===== config.mk =====
export PLATFORM = ihp-sg13g2
export DESIGN_NAME = uart_hex_word_rx
export DESIGN_NICKNAME = d
export VERILOG_FILES = /design/src/rtl/uart_hex_word_rx.sv
export SDC_FILE = /design/constraint.sdc
export NUM_CORES = 1
export LEC_CHECK = 0
export ABC_AREA = 1
export CAP_MARGIN = 20
export CORE_AREA = 25 25 150 122
export DETAILED_ROUTE_END_ITERATION = 12
export DIE_AREA = 0 0 175 147
export DONT_BUFFER_PORTS = 1
export PLACE_DENSITY = 0.85
export SLEW_MARGIN = 15
export SYNTH_ARGS = -nofsm -noshare
export SYNTH_HDL_FRONTEND = slang
export SYNTH_SLANG_ARGS = --single-unit

===== constraint.sdc =====
create_clock -name clk_48mhz -period 2.4 [get_ports clk_48mhz]
set_input_delay 0.48 -clock clk_48mhz [delete_from_list [all_inputs] [get_ports clk_48mhz]]
set_output_delay 0.48 -clock clk_48mhz [all_outputs]
set_load 0.01 [all_outputs]

===== src/rtl/uart_hex_word_rx.sv =====
// ASCII hex line receiver: assembles hex digits into a DATA_W-bit word, emits it on CR/LF.
// Optional byte echo is built when UART_HEX_WORD_RX_ECHO_EN is defined.
module uart_hex_word_rx #(
  parameter int unsigned DATA_W = 32
) (
  input  logic              clk_48mhz,
  input  logic              reset_n,
  input  logic [7:0]        uart_out_data,
  input  logic              uart_out_valid,
  output logic              uart_out_ready,
  output logic [DATA_W-1:0] word_data,
  output logic              word_valid,
  input  logic              word_ready,
  output logic              word_err,
  output logic [7:0]        echo_data,
  output logic              echo_valid,
  input  logic              echo_ready
);

  localparam int unsigned MAX_DIGITS = DATA_W / 4;
  localparam int unsigned CNT_W      = $clog2(MAX_DIGITS + 1);
  localparam logic [CNT_W-1:0] MAX_CNT = CNT_W'(MAX_DIGITS);

  typedef enum logic [1:0] {COLLECT, DISCARD, EMIT} state_t;

  state_t            state, state_n;
  logic [DATA_W-1:0] acc, acc_n, word_q, word_n;
  logic [CNT_W-1:0]  digits, digits_n;
  logic              ready_q, ready_n, err_q, err_n;
  logic              accept, is_hex, is_space, is_term;
  logic [3:0]        nibble;
  logic              echo_pend_n;

  assign accept = uart_out_valid && ready_q;

  always_comb begin
    is_hex   = 1'b0;
    nibble   = '0;
    is_space = (uart_out_data == 8'h20);
    is_term  = (uart_out_data == 8'h0D) || (uart_out_data == 8'h0A);
    if (uart_out_data >= 8'h30 && uart_out_data <= 8'h39) begin
      is_hex = 1'b1;
      nibble = 4'(uart_out_data - 8'h30);
    end else if (uart_out_data >= 8'h61 && uart_out_data <= 8'h66) begin
      is_hex = 1'b1;
      nibble = 4'(uart_out_data - 8'h57);
    end else if (uart_out_data >= 8'h41 && uart_out_data <= 8'h46) begin
      is_hex = 1'b1;
      nibble = 4'(uart_out_data - 8'h37);
    end
  end

  always_ff @(posedge clk_48mhz or negedge reset_n) begin
    if (!reset_n) begin
      state   <= COLLECT;
      acc     <= '0;
      digits  <= '0;
      word_q  <= '0;
      ready_q <= 1'b0;
      err_q   <= 1'b0;
    end else begin
      state   <= state_n;
      acc     <= acc_n;
      digits  <= digits_n;
      word_q  <= word_n;
      ready_q <= ready_n;
      err_q   <= err_n;
    end
  end

  always_comb begin
    state_n  = state;
    acc_n    = acc;
    digits_n = digits;
    word_n   = word_q;
    err_n    = 1'b0;
    case (state)
      COLLECT: begin
        if (accept) begin
          if (is_hex) begin
            if (digits == MAX_CNT) begin
              err_n   = 1'b1;
              state_n = DISCARD;
            end else begin
              acc_n    = (acc << 4) | DATA_W'(nibble);
              digits_n = digits + 1'b1;
            end
          end else if (is_term) begin
            if (digits != '0) begin
              word_n  = acc;
              state_n = EMIT;
            end
          end else if (!is_space) begin
            err_n   = 1'b1;
            state_n = DISCARD;
          end
        end
      end
      DISCARD: begin
        if (accept && is_term) begin
          acc_n    = '0;
          digits_n = '0;
          state_n  = COLLECT;
        end
      end
      EMIT: begin
        if (word_ready) begin
          acc_n    = '0;
          digits_n = '0;
          state_n  = COLLECT;
        end
      end
      default: state_n = COLLECT;
    endcase
    // Ready is registered, so it is derived from the next-cycle state and echo occupancy.
    ready_n = (state_n != EMIT) && !echo_pend_n;
  end

  always_comb begin
    uart_out_ready = ready_q;
    word_data      = word_q;
    word_valid     = (state == EMIT);
    word_err       = err_q;
  end

`ifdef UART_HEX_WORD_RX_ECHO_EN
  logic       echo_pend;
  logic [7:0] echo_q, echo_q_n;

  always_comb begin
    echo_pend_n = echo_pend;
    echo_q_n    = echo_q;
    if (accept) begin
      echo_pend_n = 1'b1;
      echo_q_n    = uart_out_data;
    end else if (echo_pend && echo_ready) begin
      echo_pend_n = 1'b0;
    end
  end

  always_ff @(posedge clk_48mhz or negedge reset_n) begin
    if (!reset_n) begin
      echo_pend <= 1'b0;
      echo_q    <= '0;
    end else begin
      echo_pend <= echo_pend_n;
      echo_q    <= echo_q_n;
    end
  end

  assign echo_valid = echo_pend;
  assign echo_data  = echo_q;
`else
  logic echo_ready_unused;
  assign echo_ready_unused = echo_ready;
  assign echo_pend_n       = 1'b0;
  assign echo_valid        = 1'b0;
  assign echo_data         = '0;
`endif

endmodule

# Word level (Yosys, flattened, before mapping)
# Index checks and enable logic that the tools add are counted.
# totals
input_bits	13
out_inout_bits	44
latchBits	0
ff_bits	72
rom_bits	0
memories	0
ram_bits	0
word_cells	74
# classes
n_mul	0
bitwise	2
n_shift	0
div	0
eq_ne	12
add_sub_neg	4
order_cmp	6
n_mux	33
n_reduce_logical	11
# op_table
cell	count
$mux W32	5
$pmux W32 S3	1
$mux W4	8
$or A32 B4 Y32	1
$eq A8 B4 Y1 const B	2
$ge A8 B7 Y1 const B	2
$le A8 B7 Y1 const B	2
$mux W2	8
$pmux W4 S3	1
$ne A2 B2 Y1 const B	5
$mux W1	9
$eq A8 B6 Y1 const B	1
$ge A8 B6 Y1 const B	1
$le A8 B6 Y1 const B	1
$sub A4 B3 Y4 const B	2
$pmux W2 S3	1
$reduce_and A6 Y1	1
$logic_and A1 B1 Y1	5
$reduce_and A5 Y1	1
$add A4 B1 Y4 const B	1
$eq A4 B4 Y1 const B	1
$reduce_bool A4 Y1	1
$sub A4 B1 Y4 const B	1
$reduce_bool A3 Y1	1
6 further kinds	6

# Depth between registers and ports, before layout
# Gate-level depths: netlist of the first run.
# depth
ltp_word	10
mapped_depth	13

# Least setup slack after synthesis of the first run
# OpenSTA, ideal clock, no wires.
# synth_timing
kind	input port to flip-flop
from	input uart_out_data[1]
to	register digits[0]
path_slack_ns	0.997
path_stages	12
setup_time_ns	0.118
t_required_ns	2.282
t_arrival_ns	1.285
path_cell_list	buf_8 > inv_1 > nand3_1 > o21ai_1 > nand3_1 > a21oi_2 > buf_8 > nand2_2 > buf_8 > buf_16 > nand2_2 > nand2_2
# synth_between
elab_chain_len	7
word_cells_on_any_way	19
# synth_lines
element	line	rtl
start, declared	8	input logic [7:0] uart_out_data,
$ge A8 B7 Y1 / $le A8 B7 Y1 (equally long branches)	47	end else if (uart_out_data >= 8'h41 && uart_out_data <= 8'h46) begin
$logic_and A1 B1 Y1	47	
$mux W1	47	
$mux W1	44	end else if (uart_out_data >= 8'h61 && uart_out_data <= 8'h66) begin
$mux W1	41	if (uart_out_data >= 8'h30 && uart_out_data <= 8'h39) begin
$ne A2 B2 Y1 (no source line)	n/a	
$reduce_and A6 Y1 (no source line) *	n/a	
end signal, assigned	64	digits <= digits_n;
end, declared	28	logic [CNT_W-1:0] digits, digits_n;
# Every way passes the cells marked *; elsewhere a longest branch is shown, timed or not.
# A chain may end at the register's enable or synchronous reset.

# Worst setup path after layout of the first run
# layout_timing
from	input uart_out_data[4]
to	register acc[14]
# layout_between
elab_chain_len	7
word_cells_on_any_way	19
# layout_lines
element	line	rtl
$ge A8 B7 Y1 / $le A8 B7 Y1 (equally long branches)	47	
$logic_and A1 B1 Y1	47	
$mux W1	47	
$mux W1	44	
$mux W1	41	
$ne A2 B2 Y1 (no source line)	n/a	
$reduce_and A6 Y1 (no source line) *	n/a	
end signal, assigned	63	acc <= acc_n;
end, declared	27	logic [DATA_W-1:0] acc, acc_n, word_q, word_n;
# Marked as above.

==> results.sh, run 1 <==
export IMPL_tightest_slew_ns=0.241
export IMPL_r2r_end="acc[14]"
export IMPL_ant_nets=0
export IMPL_powerDensity_mw_per_mm2=400
export IMPL_antenna_found_initial=0
export IMPL_layout_min_cycle_time_ns=1.57
export IMPL_cts_buffers=17
export IMPL_cts_max_path_buffers=2
export IMPL_power_total_mw=2.75
export IMPL_port_buffers=0
export IMPL_finClkSkew_ns=0.00385
export IMPL_setup_viol=0
export IMPL_yosysMostFrequentCell="dfrbpq_1"
export IMPL_drt_total_wl_um=10200
export IMPL_synthTopCellsByCount="dfrbpq_1, nand2_2, nand2_1, inv_1, nand3_1"
export IMPL_tns_ns=0
export IMPL_irDropWorstVdd_mv=7.19
export IMPL_synth_xor_area_frac=0.00220
export IMPL_clkTransAtPathRegs_ns=0.03
export IMPL_grt_pass1_vias=2583
export IMPL_hold_violations=0
export IMPL_grt_total_usage=0.0560
export IMPL_ys_ff_latch=72
export IMPL_nets=450
export IMPL_place_area_mm2=0.00644
export IMPL_relSlewSlack=0.904
export IMPL_fillers=617
export IMPL_yosys_warnings=1
export IMPL_synthTopCellsByArea="dfrbpq_1, nand2_2, nand2_1"
export IMPL_dr_total_vias=2548
export IMPL_reg2reg_from="uart_out_ready"
export IMPL_synth_simple_area_share=0.292
export IMPL_syn_area_mm2=0.00660
export IMPL_grt_max_degree=73
export IMPL_ctsResizeCount=0
export IMPL_core_mm2=0.0117
export IMPL_syn_area_per_cell_um2=16.0
export IMPL_cp_max_fo=8
export IMPL_wire_per_inst_um=23.0
export IMPL_synth_top_area_share=0.535
export IMPL_worstSetupPathType="in2reg"
export IMPL_via_per_inst=5.75
export IMPL_critPathLaunchType="input port"
export IMPL_clock_latency_ns=0.33
export IMPL_final_max_slew_viol_count=0
export IMPL_drv_cap=0
export IMPL_cts_setup_buffers=0
export IMPL_violations="fanout limit"
export IMPL_drive_above_1_share=0.203
export IMPL_cts_root_buffer="buf_4"
export IMPL_cts_tree="built"
export IMPL_cts_sinks=72
export IMPL_nWellTaps=0
export IMPL_drtIter0Drc=141
export IMPL_fp_dieH_um=147
export IMPL_synth_compound_area_share=0.0572
export IMPL_syn_to_final_growth_pct=4.29
export IMPL_muxShareOfSynthArea=0.0110
export IMPL_period_share=0.653
export IMPL_holdWs_ns=0.255
export IMPL_post_dp_hpwl_um=7610
export IMPL_worstSetupEndpointType="register"
export IMPL_setup_worst_path_start="uart_out_data[4]"
export IMPL_grt_first_pass_wirelength_um=16600
export IMPL_h_tree_depth=4
export IMPL_postSynthCellCount=413
export IMPL_critical_path_arrival_ns=1.78
export IMPL_drc=0
export IMPL_place_congestion=0.502
export IMPL_gr_total_overflow=0
export IMPL_rsz0062_at_grt="false"
export IMPL_initial_utilization=0.562
export IMPL_synth_seq_area_share=0.535
export IMPL_pin_count=57
export IMPL_die_area_mm2=0.0257
export IMPL_r2r_cells=9
export IMPL_diodes=0
export IMPL_fanout_violations=1
export IMPL_hp_class="in2async"
export IMPL_critPathRequiredTime_ns=2.61
export IMPL_outcome="complete, but fails checks"
export IMPL_endpoint="acc[14]"
export IMPL_synth_comb_area_leader="simple AND/OR/NAND/NOR gates"
export IMPL_fmax_ghz=0.639
export IMPL_drt_first_pass_iters=4
export IMPL_yosysTopAreaCell="dfrbpq_1"
export IMPL_synth_flop_cell="dfrbpq_1"
export IMPL_fp_dieW_um=175
export IMPL_finalInstanceArea_mm2=0.00688
export IMPL_ys_types=23
export IMPL_r2r_setup_slack_ns=0.87
export IMPL_fp_row_count=25
export IMPL_ctsHoldBuffers=0
export IMPL_leakage_nw=340
[cells by family (layout without fill, tap and decap cells)]
family                    count (synthesis)  after routing
AOI/OAI and AO/OA                        41             41
xor gates and xnor gates                  1              1
buffers and inverters                    77             99
DFF                                      72             72
muxes                                     4              4
other                                     1              9
and+or+nand+nor                         217            217
[worst min-delay path by stage]
stage	end	slack, ns	cells past startpoint
after detailed placement	acc[7]	0.28	2
after global placement	acc[27]	0.28	2
final	state[0]	0.26	0
after CTS	state[1]	0.29	0
after global routing	uart_out_ready	0.25	0
after floorplan	acc[28]	0.27	2
[cell type report]
type,instances,area [µm²],area share
tie cells,9,65.3,0.00949
multi-input cells,263,2390,0.347
repair buffers,29,214,0.0311
flip-flops and latches,72,3530,0.513
inverters,45,250,0.0364
clock inverters,8,43.5,0.00633
clock buffers,17,392,0.0570
[power by group]
| group | total [mW] | switching (mW) | internal [mW] |
|---|---|---|---|
| sequential | 1.67 | 0.0166 | 1.66 |
| combinational | 0.253 | 0.191 | 0.0613 |
| clock | 0.829 | 0.317 | 0.511 |
[cell usage in the layout, fill, tap and decap left out]
cell      netlist  final
dfrbpq_1       72     72
nand2_2        65     65
nand2_1        60     60
inv_1          42     50
nand3_1        41     41
nor2_1         38     38
o21ai_1        32     32
buf_1          18     27
buf_8           4     16
tielo           1      9
a21oi_1         8      8
nor3_1          6      6
mux2_1          4      4
inv_2           3      3
nor2_2          2      2
nand4_1         2      2
buf_2           7      2
and2_1          1      1
nand3b_1        1      1
or3_1           1      1
a21oi_2         1      1
xor2_1          1      1
buf_4           0      1
[metal layers]
metal | wire [µm] | vias up | track usage
Metal1 | - | 1389 | -
Metal2 | 5570 | 1121 | 0.142
Metal3 | 4470 | 38 | 0.0884
Metal4 | 153 | 0 | 0
Metal5 | 0 | - | 0
[worst max-delay path, stage by stage]
cell	delay, ns
inv_2	0.03
nand3b_1	0.10
nor2_1	0.10
nand3_1	0.16
a21oi_2	0.22
nand2_2	0.19
buf_1	0.17
buf_1	0.22
nand2_2	0.06
nand2_2	0.05
[sequential cells by signal, summed over array words and instances, names as in the netlist]
signal          count
acc                32
word_data          32
uart_out_ready      1
word_err            1
digits              4
state               2
[metrics by stage]
step	std cells	setup slack (ns)	utilization
2_1_floorplan	421	0.997	-
3_3_place_gp	418	0.594	0.549
3_5_place_dp	418	0.524	0.549
4_1_cts	443	0.863	0.586
5_1_grt	443	0.722	0.586
6_report	443	0.834	0.586
Note: power is estimated with default switching activity, not from simulation.
==> inputs of run 2 (changes only) <==
==> constraint.sdc (replaced) <==
create_clock -name clk_48mhz -period 1.55 [get_ports clk_48mhz]
set_input_delay 0.31 -clock clk_48mhz [delete_from_list [all_inputs] [get_ports clk_48mhz]]
set_output_delay 0.31 -clock clk_48mhz [all_outputs]
set_load 0.01 [all_outputs]
==> run 2 against run 1 <==
  * Clock skew up 0.0030 ns
  * Utilization up 0.68 points
  * The flow still finishes with violations (fanout limit)
  * Global-route usage up 0.099 points
  * Register-to-register slack worse by 0.61 ns
==> results.sh, run 2 (same netlist as run 1, synthesis figures left out) <==
export IMPL_period_share=0.831
export IMPL_antenna_found_initial=0
export IMPL_powerDensity_mw_per_mm2=620
export IMPL_via_per_inst=5.68
export IMPL_tightest_slew_ns=0.232
export IMPL_place_congestion=0.500
export IMPL_relSlewSlack=0.908
export IMPL_critical_path_arrival_ns=1.51
export IMPL_h_tree_depth=4
export IMPL_cts_max_path_buffers=2
export IMPL_drtIter0Drc=142
export IMPL_p_sw_frac=0.191
export IMPL_tns_ns=0
export IMPL_nets=455
export IMPL_layout_commonest_cell="dfrbpq_1"
export IMPL_cts_root_buffer="buf_4"
export IMPL_p_comb_frac=0.101
export IMPL_finClkSkew_ns=0.00687
export IMPL_fp_dieH_um=147
export IMPL_critPathRequiredTime_ns=1.77
export IMPL_setup_worst_path_start="uart_out_ready"
export IMPL_rsz0062_at_grt="false"
export IMPL_worstSetupEndpointType="register"
export IMPL_ant_nets=0
export IMPL_layout_min_cycle_time_ns=1.29
export IMPL_grt_pass1_vias=2667
export IMPL_leakage_nw=335
export IMPL_pin_count=57
export IMPL_drv_cap=0
export IMPL_clock_latency_ns=0.34
export IMPL_diodes=0
export IMPL_gr_total_overflow=0
export IMPL_drive_above_1_share=0.212
export IMPL_internal_power_mw=3.49
export IMPL_die_area_mm2=0.0257
export IMPL_cts_setup_buffers=0
export IMPL_placedCellCount=423
export IMPL_hp_class="in2async"
export IMPL_grt_max_degree=73
export IMPL_ctsHoldBuffers=0
export IMPL_final_max_slew_viol_count=0
export IMPL_hold_violations=0
export IMPL_cts_tree="built"
export IMPL_grt_first_pass_wirelength_um=16800
export IMPL_outcome="complete, but fails checks"
export IMPL_drt_total_wl_um=10300
export IMPL_ctsResizeCount=0
export IMPL_syn_to_final_growth_pct=5.50
export IMPL_wire_per_inst_um=23.0
export IMPL_cts_sinks=72
export IMPL_layout_common_cells="dfrbpq_1, nand2_2, nand2_1, inv_1, nand3_1"
export IMPL_core_mm2=0.0117
export IMPL_fmax_ghz=0.776
export IMPL_clkTransAtPathRegs_ns=0.03
export IMPL_drt_first_pass_iters=4
export IMPL_fp_dieW_um=175
export IMPL_drc=0
export IMPL_p_clk_frac=0.298
export IMPL_critPathLaunchType="register"
export IMPL_cts_buffers=17
export IMPL_fp_row_count=25
export IMPL_worstSetupPathType="reg2reg"
export IMPL_irDropWorstVdd_mv=6.66
export IMPL_grt_total_usage=0.0570
export IMPL_p_sw_mw=0.824
export IMPL_nWellTaps=0
export IMPL_cp_max_fo=8
export IMPL_setup_viol=0
export IMPL_fillers=621
export IMPL_fin_cells=448
export IMPL_violations="fanout limit"
export IMPL_fanout_violations=1
export IMPL_place_area_mm2=0.00652
export IMPL_post_dp_hpwl_um=7800
export IMPL_reg2reg_from="uart_out_ready"
export IMPL_initial_utilization=0.562
export IMPL_port_buffers=0
export IMPL_finalInstanceArea_mm2=0.00696
export IMPL_dr_total_vias=2545
export IMPL_seq_power_share=0.601
run 2: final cells by class:
cell class                 instances  area, µm²  share of cell area
inverter                          45        250              0.0360
tie                                9       65.3             0.00938
multi-input combinational        263       2390               0.343
clock inverter                     8       43.5             0.00626
timing repair buffer              34        294              0.0422
clock buffer                      17        392              0.0563
sequential                        72       3530               0.507
run 2: critical path: stages (launching register included):
cell	delay, ns
dfrbpq_1	0.22
nand2_1	0.07
inv_1	0.07
nand3_1	0.15
a21oi_2	0.13
buf_2	0.15
buf_1	0.18
nand3_1	0.15
nand2_2	0.06
run 2: through the flow:
stage	setup WS, ns	utilization	hold slack, ns	total power, mW
6_report	0.261	0.592	0.0819	4.31
3_5_place_dp	0.0765	0.555	0.278	3.05
5_1_grt	0.138	0.592	0.0877	4.46
2_1_floorplan	0.317	-	0.265	3.05
3_3_place_gp	0.133	0.555	0.276	3.03
4_1_cts	0.258	0.592	0.115	4.33
run 2: final timing paths:
kind,end,slack (ns),depth (start not counted)
max,acc[23],0.26,8
min,word_err,0.08,0
max reg2reg,acc[23],0.26,8
min reg2reg,acc[28],0.29,2
max in group asynchronous,word_data[27],1.41,0
min in group clk_48mhz,state[1],0.12,3
run 2: power groups by stage:
stage,Sequential (mW),Combinational [mW],Clock [mW]
after floorplan,2.61,0.442,0
after global routing,2.59,0.486,1.38
final,2.59,0.437,1.29
after detailed placement,2.61,0.435,0
after global placement,2.61,0.422,0
after CTS,2.59,0.435,1.30
run 2: metal layers:
metal	track usage	vias up	wire length (µm)
Metal1	-	1408	-
Metal2	0.142	1115	5590
Metal3	0.0915	22	4560
Metal4	0.000174	0	160
Metal5	0	-	0
